`config.mk`:
```
export PLATFORM = asap7
export DESIGN_NAME = cc_coef_sequencer_flat
export DESIGN_NICKNAME = d
export VERILOG_FILES = /design/src/rtl/cc_pkg.sv /design/src/rtl/cc_ctrl_if.sv /design/src/rtl/cc_coef_sequencer.sv /design/src/flat_wrapper.sv
export SDC_FILE = /design/constraint.sdc
export NUM_CORES = 1
export LEC_CHECK = 0
export BUFFER_PORTS_ARGS = -buffer_cell BUFx4_ASAP7_75t_R
export CAP_MARGIN = 25
export CORE_ASPECT_RATIO = 1.1
export CORE_MARGIN = 1.5
export CORE_UTILIZATION = 40
export CORNER = TC
export CTS_BUF_LIST = BUFx4_ASAP7_75t_R
export CTS_CLUSTER_SIZE = 20
export DETAILED_ROUTE_END_ITERATION = 12
export SKIP_CTS_REPAIR_TIMING = 1
export SKIP_LAST_GASP = 1
export SLEW_MARGIN = 10
export SYNTH_ARGS = -nofsm -noshare
export SYNTH_HDL_FRONTEND = slang
export SYNTH_SLANG_ARGS = --single-unit
```
`constraint.sdc`:
```
# times in ps, capacitances in fF
create_clock -name clk_i -period 490 [get_ports clk_i]
set_input_delay 0 -clock clk_i [delete_from_list [all_inputs] [get_ports clk_i]]
set_output_delay 0 -clock clk_i [all_outputs]
set_load 2 [all_outputs]
```
`src/rtl/cc_pkg.sv`:
```
// cc_pkg: shared coefficient indices, sequencer states and identity-matrix helper.
package cc_pkg;
  localparam int CC_COEF_NUM = 12;
  localparam int CC_CTRL_W = 32;
  localparam int CC_A11 = 0;
  localparam int CC_A12 = 1;
  localparam int CC_A13 = 2;
  localparam int CC_A14 = 3;
  localparam int CC_A21 = 4;
  localparam int CC_A22 = 5;
  localparam int CC_A23 = 6;
  localparam int CC_A24 = 7;
  localparam int CC_A31 = 8;
  localparam int CC_A32 = 9;
  localparam int CC_A33 = 10;
  localparam int CC_A34 = 11;
  typedef enum logic [1:0] {IDLE, ARMED, DRAIN, WRITE} cc_seq_state_t;
  function automatic logic [CC_CTRL_W-1:0] cc_identity(input int idx, input int fract_width = 10);
    return (idx == CC_A11 || idx == CC_A22 || idx == CC_A33) ? CC_CTRL_W'(1) << fract_width : '0;
  endfunction
endpackage

```
`src/rtl/cc_ctrl_if.sv`:
```
// cc_ctrl_if: coefficient load port of the colour corrector.
interface cc_ctrl_if;
  import cc_pkg::*;
  logic                 coef_lock;
  logic [3:0]           coef_sel;
  logic [CC_CTRL_W-1:0] coef;
  modport master (output coef_lock, coef_sel, coef);
  modport slave  (input coef_lock, coef_sel, coef);
endinterface

```
`src/rtl/cc_coef_sequencer.sv`:
```
// cc_coef_sequencer: tear-free 3x4 matrix load, replayed at a frame boundary once the corrector drains.
module cc_coef_sequencer
  import cc_pkg::*;
#(
  parameter int PX_WIDTH       = 10,
  parameter int FRACT_WIDTH    = 10,
  parameter int INFLIGHT_WIDTH = 4
) (
  input  logic                          clk_i,
  input  logic                          rst_i,
  input  logic                          shadow_wr_i,
  input  logic [3:0]                    shadow_sel_i,
  input  logic [PX_WIDTH+FRACT_WIDTH:0] shadow_data_i,
  input  logic                          commit_i,
  input  logic                          apply_now_i,
  input  logic                          in_tvalid_i,
  input  logic                          in_tuser_i,
  input  logic                          in_hs_i,
  input  logic                          out_hs_i,
  output logic                          hold_o,
  output logic                          busy_o,
  output logic                          done_o,
  output logic                          commit_drop_o,
  cc_ctrl_if.master                     cc_ctrl_o
);
  localparam int COEF_WIDTH = PX_WIDTH + FRACT_WIDTH;
  logic [COEF_WIDTH:0]         shadow [CC_COEF_NUM];
  logic [COEF_WIDTH:0]         bank   [CC_COEF_NUM];
  logic [INFLIGHT_WIDTH-1:0]   inflight;
  logic                        drained;
  cc_seq_state_t               state;
  assign drained = inflight == '0 && !in_hs_i;
  always_ff @(posedge clk_i) begin
    if (rst_i) begin
      state               <= IDLE;
      inflight            <= '0;
      hold_o              <= 1'b0;
      busy_o              <= 1'b0;
      done_o              <= 1'b0;
      commit_drop_o       <= 1'b0;
      cc_ctrl_o.coef_lock <= 1'b0;
      cc_ctrl_o.coef_sel  <= '0;
      cc_ctrl_o.coef      <= '0;
      for (int i = 0; i < CC_COEF_NUM; i++) begin
        shadow[i] <= (COEF_WIDTH+1)'(cc_identity(i, FRACT_WIDTH));
        bank[i]   <= (COEF_WIDTH+1)'(cc_identity(i, FRACT_WIDTH));
      end
    end else begin
      inflight <= (in_hs_i && !out_hs_i && ~&inflight) ? inflight + 1'b1 :
                  (out_hs_i && !in_hs_i && |inflight) ? inflight - 1'b1 : inflight;
      done_o        <= 1'b0;
      commit_drop_o <= commit_i && state != IDLE;
      if (shadow_wr_i && shadow_sel_i < 4'(CC_COEF_NUM)) shadow[shadow_sel_i] <= shadow_data_i;
      case (state)
        IDLE: if (commit_i) begin
          bank   <= shadow;
          state  <= apply_now_i ? DRAIN : ARMED;
          hold_o <= 1'b1;
          busy_o <= 1'b1;
        end
        ARMED: if ((in_tvalid_i && in_tuser_i) || apply_now_i) state <= DRAIN;
        DRAIN: if (drained) begin
          state               <= WRITE;
          cc_ctrl_o.coef_lock <= 1'b1;
          cc_ctrl_o.coef_sel  <= '0;
          cc_ctrl_o.coef      <= CC_CTRL_W'(bank[0]);
        end
        WRITE: if (cc_ctrl_o.coef_sel == 4'(CC_COEF_NUM - 1)) begin
          state               <= IDLE;
          cc_ctrl_o.coef_lock <= 1'b0;
          cc_ctrl_o.coef_sel  <= '0;
          cc_ctrl_o.coef      <= '0;
          done_o              <= 1'b1;
          hold_o              <= 1'b0;
          busy_o              <= 1'b0;
        end else begin
          cc_ctrl_o.coef_sel <= cc_ctrl_o.coef_sel + 4'd1;
          cc_ctrl_o.coef     <= CC_CTRL_W'(bank[cc_ctrl_o.coef_sel + 4'd1]);
        end
      endcase
    end
  end
endmodule
```
`src/flat_wrapper.sv`:
```
// flat-port wrapper written by rule: the top's interface ports become plain ports
module cc_coef_sequencer_flat import cc_pkg::*;
#(
  parameter int PX_WIDTH       = 10,
  parameter int FRACT_WIDTH    = 10,
  parameter int INFLIGHT_WIDTH = 4
)
  (clk_i, rst_i, shadow_wr_i, shadow_sel_i, shadow_data_i, commit_i, apply_now_i, in_tvalid_i, in_tuser_i, in_hs_i, out_hs_i, hold_o, busy_o, done_o, commit_drop_o, cc_ctrl_o_coef_lock, cc_ctrl_o_coef_sel, cc_ctrl_o_coef);
  cc_ctrl_if cc_ctrl_o_i ();
  input  logic clk_i;
  input  logic rst_i;
  input  logic shadow_wr_i;
  input  logic [3:0] shadow_sel_i;
  input  logic [PX_WIDTH+FRACT_WIDTH:0] shadow_data_i;
  input  logic commit_i;
  input  logic apply_now_i;
  input  logic in_tvalid_i;
  input  logic in_tuser_i;
  input  logic in_hs_i;
  input  logic out_hs_i;
  output logic hold_o;
  output logic busy_o;
  output logic done_o;
  output logic commit_drop_o;
  output wire logic [$bits(cc_ctrl_o_i.coef_lock)-1:0] cc_ctrl_o_coef_lock;
  output wire logic [$bits(cc_ctrl_o_i.coef_sel)-1:0] cc_ctrl_o_coef_sel;
  output wire logic [$bits(cc_ctrl_o_i.coef)-1:0] cc_ctrl_o_coef;
  assign cc_ctrl_o_coef_lock = cc_ctrl_o_i.coef_lock;
  assign cc_ctrl_o_coef_sel = cc_ctrl_o_i.coef_sel;
  assign cc_ctrl_o_coef = cc_ctrl_o_i.coef;
  cc_coef_sequencer #(.PX_WIDTH(PX_WIDTH), .FRACT_WIDTH(FRACT_WIDTH), .INFLIGHT_WIDTH(INFLIGHT_WIDTH)) u_core (.clk_i(clk_i), .rst_i(rst_i), .shadow_wr_i(shadow_wr_i), .shadow_sel_i(shadow_sel_i), .shadow_data_i(shadow_data_i), .commit_i(commit_i), .apply_now_i(apply_now_i), .in_tvalid_i(in_tvalid_i), .in_tuser_i(in_tuser_i), .in_hs_i(in_hs_i), .out_hs_i(out_hs_i), .hold_o(hold_o), .busy_o(busy_o), .done_o(done_o), .commit_drop_o(commit_drop_o), .cc_ctrl_o(cc_ctrl_o_i));
endmodule
```
==> results.cfg, run 1 <==
[outcome]
outcome = complete, no violations

[clocking]
cts.sinks = 539
clockBufferDepth = 3
h-tree-depth = 3
clock_latency_ps = 111
cts_tree = built
root_buffer = BUFx4
cts_buffers = 90
clkSlewWorstSetupHoldPaths_ps = 19

[job]
maxCapViolCount = 0

[timing]
period_minus_slack_ps = 372
final-hold-violation-count = 0
layout_setup_ws_ps = 118
clock_skew_ps = 9.55
rsz0062_at_grt = false
finalMaxSlewViolations = 0
max_slew.worst_pin.slew_ps = 269
setup_violations = 0
finalSetupTns_ps = 0
slew_headroom = 0.160
final_min_period_over_clock_period = 0.759
fmax_mhz = 2690

[power]
p_sw_uw = 836
share_seq_of_total_power = 0.511
internal_power_mw = 2.22
power_frac_comb = 0.190
p_leak_nw = 331
total_power_mw = 3.06
powerDensity_nw_per_um2 = 8360
swShare = 0.273
pwr-share-clk = 0.299
ir_drop_mv = 2.59

[floorplan]
fp.dieH_um = 33.7
die_w_um = 30.9
die_area_um2 = 1040
rows = 113
initial_core_util = 0.403
pin_count = 75
core_area_um2 = 848

[critical_path]
max_stage_delay_ps = 93
worstPathMaxFanout = 57
crit_required_ps = 584
critical_path_class = flop to flop
cp_slowest_cell = DFFHQNx1
worstSetupStartpointType = flop
crit_chain = INVx1 -> OR3x1 -> BUFx3 -> NAND2x1 -> OA211x2
cp.arrival_ps = 467
critPathCaptureType = flop

[detailed_routing]
wl_m2_mm = 3.20
vias = 23697
drt_iter0_markers = 715
wl_m4_um = 774
wl_m3_mm = 3.97
viasPerCell = 7.90
ant_nets = 0
finalWirelength_mm = 8.12
wl_per_cell_um = 2.71
firstDrtPassIters = 4
drcViolationCount = 0

[synth]
yosys-top-cells-count = 566 x OA211x2, 556 x NAND2x1, 539 x DFFHQNx1, 290 x INVx1, 240 x BUFx2
synthCells = 2583
yosysMostFrequentCell = OA211x2
synth-seq-cells = 539
avgSynthCellArea_um2 = 0.132
seq_area_frac_synth = 0.460
yosys_warnings = 1
synth.distinct_cells = 34
synth_top_area_share = 0.460
ys_dominant_reg_cell = DFFHQNx1
synthArstFlopShare = 0
syn_area_um2 = 342
synth_top_cell_by_area = DFFHQNx1
synth_area_leaders = DFFHQNx1 46%, OA211x2 19%, NAND2x1 14%

[placed_design]
preCtsSetupSlack_ps = 156
port_buffers = 63
dp_cells = 2725
dpl.hpwl_mm = 4.98
place.gp.congestion = 0.576

[cells_and_area]
layout.cells.non_filler = 2999
nets = 2708
diodes = 0
fillers = 4077
area_growth_pct = 7.03
drive_gt1_frac = 0.375

[grt]
grt_usage = 0.0901
grt_pass1_wl_mm = 11.9
grt_max_degree = 107
grt_pass1_vias = 20231
grt_overflow = 0

[hold_path]
min_path_type = primary input to flop
critical path, delay by kind of cell (launching register included):
kind / cells / cell delay, ps
compound gates: 1 / 33
buf+inv: 2 / 81
flops: 1 / 93
simple gates: 2 / 77
kinds of logic after synthesis:
logic type | share of synthesized area
other | 0.000128
xor gates and xnor gates | 0.00235
and+or+nand+nor | 0.192
adders and majority gates | 0.000597
AOI/OAI and AO/OA | 0.250
DFF | 0.460
buffers and inverters | 0.0954
through the flow:
| step | hold WS, ps | cell area [µm²] | utilization |
|---|---|---|---|
| 2_1_floorplan | 19.4 | 342 | - |
| 3_3_place_gp | 54.3 | 342 | 0.403 |
| 3_5_place_dp | 53.6 | 342 | 0.403 |
| 4_1_cts | -70.9 | 356 | 0.419 |
| 5_1_grt | -1.32 | 366 | 0.431 |
| 6_report | 8.44 | 366 | 0.431 |
state kept, by name (all words and copies together), names as in the netlist:
| register | flops |
|---|---|
| u_core.commit_drop_o | 1 |
| u_core.state | 2 |
| u_core.inflight | 4 |
| u_core.done_o | 1 |
| u_core.cc_ctrl_o.coef_lock | 1 |
| u_core.cc_ctrl_o.coef_sel | 4 |
| u_core.hold_o | 1 |
| u_core.shadow | 252 |
| u_core.bank | 252 |
| u_core.cc_ctrl_o.coef | 21 |
layout make-up:
| cell class | count | area (µm²) | share of cell area |
|---|---|---|---|
| sequential | 539 | 157 | 0.430 |
| multi-input combinational | 1489 | 152 | 0.415 |
| timing repair buffer | 251 | 21.8 | 0.0596 |
| inverter | 291 | 12.8 | 0.0350 |
| clock buffer | 123 | 12.6 | 0.0343 |
| tap | 283 | 8.25 | 0.0226 |
| clock inverter | 12 | 0.773 | 0.00211 |
| tie | 11 | 0.481 | 0.00132 |
layer usage:
layer | part of all wire | GRT usage
M4 | 0.095 | 0.0215
M3 | 0.49 | 0.181
M6 | 0 | 0
M5 | 0.023 | 0.0221
M2 | 0.39 | 0.214
M7 | 0 | 0
final timing paths:
kind	from	end	slack [ps]	cells past startpoint
worst max register to register	u_core.state[0]$_SDFFE_PP0P_	u_core.bank[15]$_SDFFE_PP0P_	118	5
worst min-delay path	shadow_data_i[16]	u_core.shadow[142]$_SDFFE_PP0P_	8	5
worst min register to register	u_core.shadow[31]$_SDFFE_PP1P_	u_core.shadow[31]$_SDFFE_PP1P_	69	2
worst max-delay path	u_core.state[0]$_SDFFE_PP0P_	u_core.bank[15]$_SDFFE_PP0P_	118	5
cells in the final DEF, fill, tap and decap left out, drive strengths merged, types with 11 or more instances in the layout:
| cell | n |
|---|---|
| BUF | 374 |
| AO21 | 95 |
| NOR2 | 30 |
| OA22 | 15 |
| INV | 303 |
| OR4 | 19 |
| OR3 | 54 |
| OA211 | 566 |
| AOI211 | 14 |
| DFFHQN | 539 |
| TIELO | 11 |
| AND2 | 28 |
| AND3 | 22 |
| AOI21 | 20 |
| NAND2 | 556 |
| AND4 | 16 |
| AO32 | 26 |
power groups by stage:
stage / logic [mW] / registers, mW / clock network (mW)
2_1_floorplan: 0.489 / 1.59 / 0
3_3_place_gp: 0.549 / 1.61 / 0
3_5_place_dp: 0.552 / 1.61 / 0
4_1_cts: 0.555 / 1.56 / 0.922
5_1_grt: 0.610 / 1.57 / 0.969
6_report: 0.581 / 1.56 / 0.913
Power figures use the tool's default switching activity.
==> run 2: changes to the inputs <==
Settings changed: ABC_AREA from default to 1.
Clock period 490 ps to 320 ps, I/O delays scaled along.
==> run 2 against run 1 <==
Compared with the run above:
- clock power grew 63%
- clock skew fell by 0.47 ps
- utilization grew 0.53 points
- cell count rose by 7.9%
- count of clock-buffer cells in the layout grew 13
==> results.cfg, run 2 <==
[grt]
grt_pass1_wl_mm = 12.3
grtUsagem3 = 0.189
grt_max_degree = 105
grt_overflow = 0
grt_usage = 0.0893
busiest_layer = M2
grt_pass1_vias = 21585
grtUsagem2 = 0.207
m4_usage = 0.0170

[timing]
finalMaxSlewViolations = 0
finalSetupTns_ps = 0
period_minus_slack_ps = 311
clock_skew_ps = 9.08
rsz0062_at_grt = true
fmax_mhz = 3210
slew_headroom = 0.133
final-hold-violation-count = 0
final_min_period_over_clock_period = 0.973
max_slew.worst_pin.slew_ps = 277
setup_violations = 0

[detailed_routing]
viasPerCell = 7.50
drcViolationCount = 0
finalWirelength_mm = 8.27
firstDrtPassIters = 4
wl_per_cell_um = 2.56
ant_nets = 0
drt_iter0_markers = 450
vias = 24259

[critical_path]
reg2reg_depth = 10
r2r_slack_ps = 9
critical_path_class = flop to flop
worstSetupStartpointType = flop
worstPathMaxFanout = 32
cp.arrival_ps = 398
crit_required_ps = 406
regToRegEndpoint = u_core.cc_ctrl_o.coef[13]$_SDFFE_PP0P_
cp_slowest_cell = DFFHQNx3
max_stage_delay_ps = 76
r2r_start = u_core.cc_ctrl_o.coef_sel[1]$_SDFFE_PP0P_
critPathCaptureType = flop
crit_chain = BUFx3 -> NOR2x2 -> BUFx12f -> NOR2x1 -> BUFx5 -> AOI21x1 -> OAI21x1 -> NOR2x1 -> OAI21x1 -> AOI21x1

[synth]
yosys_warnings = 1
synth_top_area_share = 0.439
yosysMostFrequentCell = DFFHQNx1
synthCells = 2805
synth-seq-cells = 539
synth_area_leaders = DFFHQNx1 44%, NAND2x1 9.4%, AOI21x1 8.9%
synth.distinct_cells = 29
yosys-top-cells-count = 539 x DFFHQNx1, 403 x INVx1, 383 x NAND2x1, 274 x AOI21x1, 251 x OA21x2
avgSynthCellArea_um2 = 0.128
seq_area_frac_synth = 0.439
ys_dominant_reg_cell = DFFHQNx1
syn_area_um2 = 358
synthArstFlopShare = 0
synth_top_cell_by_area = DFFHQNx1

[clocking]
cts.sinks = 539
cts_buffers = 93
root_buffer = BUFx4
cts_tree = built
clock_latency_ps = 111
clockBufferDepth = 3
h-tree-depth = 3
clkSlewWorstSetupHoldPaths_ps = 19

[cells_and_area]
final_cell_mix = 537 x DFFHQNx1, 400 x INVx1, 383 x NAND2x1, 274 x AOI21x1, 251 x OA21x2
drive_gt1_frac = 0.297
fin_util = 0.436
area_growth_pct = 7.86
top_regs = u_core.bank (252), u_core.shadow (252), u_core.cc_ctrl_o.coef (21)
layout.cells.most_common = DFFHQNx1
nets = 2921
diodes = 0
fillers = 4494

[job]
maxCapViolCount = 0

[hold_path]
hold_start = shadow_sel_i[2]
worst_hold_path.num_cells = 5
worstHoldEndpoint = u_core.shadow[88]$_SDFFE_PP0P_
min_path_type = primary input to flop

[placed_design]
dpl.hpwl_mm = 5.00
place.gp.congestion = 0.558
port_buffers = 63

[floorplan]
die_area_um2 = 1080
rows = 115
initial_core_util = 0.405
pin_count = 75
fp.dieH_um = 34.4
die_w_um = 31.5
core_area_um2 = 885

[power]
p_leak_nw = 356
ir_drop_mv = 3.80
powerDensity_nw_per_um2 = 15000

[outcome]
outcome = complete, no violations
## run 2: worst max-delay path by stage
stage                                               from                                      to  cells after the start
6_report       u_core.cc_ctrl_o.coef_sel[1]$_SDFFE_PP0P_  u_core.cc_ctrl_o.coef[13]$_SDFFE_PP0P_                     10
5_1_grt        u_core.cc_ctrl_o.coef_sel[0]$_SDFFE_PP0P_                   cc_ctrl_o_coef_sel[0]                      4
4_1_cts        u_core.cc_ctrl_o.coef_sel[1]$_SDFFE_PP0P_                   cc_ctrl_o_coef_sel[1]                      3
3_5_place_dp   u_core.cc_ctrl_o.coef_sel[1]$_SDFFE_PP0P_  u_core.cc_ctrl_o.coef[11]$_SDFFE_PP0P_                      9
3_3_place_gp   u_core.cc_ctrl_o.coef_sel[1]$_SDFFE_PP0P_  u_core.cc_ctrl_o.coef[14]$_SDFFE_PP0P_                      9
2_1_floorplan  u_core.cc_ctrl_o.coef_sel[2]$_SDFFE_PP0P_  u_core.cc_ctrl_o.coef[11]$_SDFFE_PP0P_                      8
## run 2: cell families after synthesis
| logic type | Yosys count | share of synthesized area |
|---|---|---|
| compound gates | 1067 | 0.322 |
| buf+inv | 661 | 0.102 |
| flops | 539 | 0.439 |
| simple gates | 530 | 0.133 |
| xor+xnor | 6 | 0.00269 |
| fa+ha+maj | 1 | 0.000570 |
| other cells | 1 | 0.000122 |
## run 2: per-layer routing
layer	wire length, µm	vias to the layer above
M6	0	0
M7	0	-
M5	183	0
M3	4180	989
M1	-	9293
M2	3330	13801
M4	568	176
## run 2: final cells by class
| type | instances | area, µm² | share of cell area |
|---|---|---|---|
| Inverter | 407 | 18.0 | 0.0465 |
| Clock inverter | 20 | 1.18 | 0.00306 |
| Timing Repair Buffer | 230 | 23.0 | 0.0594 |
| Clock buffer | 136 | 13.9 | 0.0359 |
| Tap cell | 288 | 8.40 | 0.0217 |
| Tie cell | 11 | 0.481 | 0.00125 |
| Multi-Input combinational cell | 1604 | 164 | 0.425 |
| Sequential cell | 539 | 157 | 0.407 |
## run 2: where the power goes
group | internal, mW | switching [mW] | leakage [nW]
combinational | 0.678 | 0.941 | 219
clock | 0.765 | 0.726 | 17.3
sequential | 2.49 | 0.174 | 120
## run 2: worst max-delay path: cells and delay by family (launching register included)
kind | cells | cell delay (ps)
AO/OA/AOI/OAI | 4 | 61
AND/OR/NAND/NOR | 3 | 44
buffers and inverters | 3 | 96
flip-flops | 1 | 76
## run 2: stage by stage
| stage | cell area (µm²) | std cells | hold slack, ps | setup WS [ps] | total power [mW] |
|---|---|---|---|---|---|
| 3_5_place_dp | 364 | 2987 | 30.5 | 15.0 | 4.34 |
| 2_1_floorplan | 359 | 2815 | 2.56 | 50.9 | 4.08 |
| 3_3_place_gp | 364 | 2987 | 30.6 | 15.9 | 4.33 |
| 4_1_cts | 379 | 3143 | -93.2 | -28.4 | 5.77 |
| 5_1_grt | 386 | 3235 | 1.53 | -2.51 | 5.96 |
| 6_report | 386 | 3235 | 9.06 | 8.59 | 5.78 |
==> run 3: changes to the inputs <==
Settings changed: PLACE_DENSITY from default to 0.63.
==> run 3 against run 2 <==
Compared with the run above:
- the run now ends with setup timing unresolved
- worst setup slack lost 33 ps
- sequential share of layout area is essentially flat
- cell count shrank 0.12%
- global-route usage shrank 0.080 points
- maximum frequency shrank 9.5%
- clock power is essentially flat
- largest power group unchanged
==> results.cfg, run 3 (same netlist as run 2, synthesis figures left out) <==
[outcome]
outcome = complete, but fails checks
violations = setup timing

[power]
powerDensity_nw_per_um2 = 15000
internal_power_mw = 3.94
ir_drop_mv = 4.62
p_leak_nw = 356
p_sw_mw = 1.84
pwr-share-clk = 0.258
power_frac_comb = 0.280
share_seq_of_total_power = 0.462
swShare = 0.319

[critical_path]
critical_path_class = flop to flop
cp.arrival_ps = 437
worstPathMaxFanout = 97
crit_required_ps = 413
critPathCaptureType = flop
worstSetupStartpointType = flop

[clocking]
cts_tree = built
root_buffer = BUFx4
h-tree-depth = 3
cts.sinks = 539
clock_latency_ps = 111
cts_buffers = 92
clockBufferDepth = 3
clkSlewWorstSetupHoldPaths_ps = 18

[cells_and_area]
diodes = 0
area_growth_pct = 7.75
layout.cells.most_common = DFFHQNx1
top_regs = u_core.bank (252), u_core.shadow (252), u_core.cc_ctrl_o.coef (21)
final_cell_mix = 537 x DFFHQNx1, 401 x INVx1, 383 x NAND2x1, 274 x AOI21x1, 251 x OA21x2
nets = 2916
drive_gt1_frac = 0.296
layout.cells.non_filler = 3231

[detailed_routing]
top_layer = M5
viasPerCell = 7.58
ant_nets = 0
wl_m3_mm = 4.13
wl_m2_mm = 3.24
wl_m4_um = 643
vias = 24479
drt_iter0_markers = 534
finalWirelength_mm = 8.21
drcViolationCount = 0
firstDrtPassIters = 4
wl_per_cell_um = 2.54

[timing]
slew_headroom = 0.0581
final_min_period_over_clock_period = 1.08
holdWs_ps = 8.05
fmax_mhz = 2900
layout_setup_ws_ps = -24.3
rsz0062_at_grt = false
setup_violations = 39
period_minus_slack_ps = 344
finalMaxSlewViolations = 0
max_slew.worst_pin.slew_ps = 301
final-hold-violation-count = 0
clock_skew_ps = 9.31

[job]
maxCapViolCount = 0

[placed_design]
port_buffers = 63
preCtsSetupSlack_ps = 32.7
place.gp.congestion = 0.569
dpl.hpwl_mm = 5.04
dp_cells = 2987

[floorplan]
core_area_um2 = 885
rows = 115
die_area_um2 = 1080
fp.dieH_um = 34.4
die_w_um = 31.5
pin_count = 75
initial_core_util = 0.405

[grt]
grt_pass1_vias = 21666
grt_max_degree = 122
grt_overflow = 0
grt_usage = 0.0885
grt_pass1_wl_mm = 12.2

[hold_path]
min_path_type = primary input to flop
## run 3: cell types whose count changed in the layout (fill, tap and decap cells not counted), sizes merged
cell  change
BUF       -4
## run 3: final timing paths
check | endpoint | slack, ps | depth (start not counted) | start
worst max-delay path | u_core.bank[107]$_SDFFE_PP0P_ | -24 | 4 | u_core.state[1]$_SDFFE_PP0P_
worst min-delay path | u_core.shadow[146]$_SDFFE_PP0P_ | 8 | 5 | shadow_data_i[20]
worst max register to register | u_core.bank[107]$_SDFFE_PP0P_ | -24 | 4 | u_core.state[1]$_SDFFE_PP0P_
worst min register to register | u_core.shadow[30]$_SDFFE_PP0P_ | 52 | 1 | u_core.shadow[30]$_SDFFE_PP0P_
## run 3: metrics by stage
step / utilization / TNS, ps / total power [mW] / area, µm²
after floorplan: - / 0 / 4.08 / 359
after global placement: 0.412 / 0 / 4.32 / 364
after detailed placement: 0.412 / 0 / 4.33 / 364
after CTS: 0.429 / 0 / 5.76 / 380
after global routing: 0.436 / 0 / 5.95 / 386
final: 0.436 / -516 / 5.78 / 386
## run 3: layout make-up
class | instances | area [µm²]
Timing Repair Buffer | 226 | 22.6
Tap cell | 288 | 8.40
Inverter | 407 | 17.9
Fill cell | 4378 | 499
Clock buffer | 136 | 13.9
Sequential cell | 539 | 157
Multi-Input combinational cell | 1604 | 164
Clock inverter | 20 | 1.21
Tie cell | 11 | 0.481
## run 3: worst max-delay path, cell delays in order, from the launching register on
cell and delay (ps):
DFFHQNx1 70, AND3x1 47, BUFx24 35, OA21x2 59, OA21x2 23
## run 3: metal layers
layer / track usage / vias to the layer above
M7: 0 / -
M6: 0 / 0
M5: 0.0183 / 0
M4: 0.0187 / 181
M3: 0.186 / 1172
M2: 0.206 / 13842
M1: - / 9284
## run 3: power groups by stage
stage / sequential (mW) / clock (mW) / combinational (mW)
2_1_floorplan: 2.73 / 0 / 1.35
3_3_place_gp: 2.75 / 0 / 1.57
3_5_place_dp: 2.75 / 0 / 1.58
4_1_cts: 2.67 / 1.50 / 1.59
5_1_grt: 2.69 / 1.57 / 1.69
6_report: 2.67 / 1.49 / 1.62
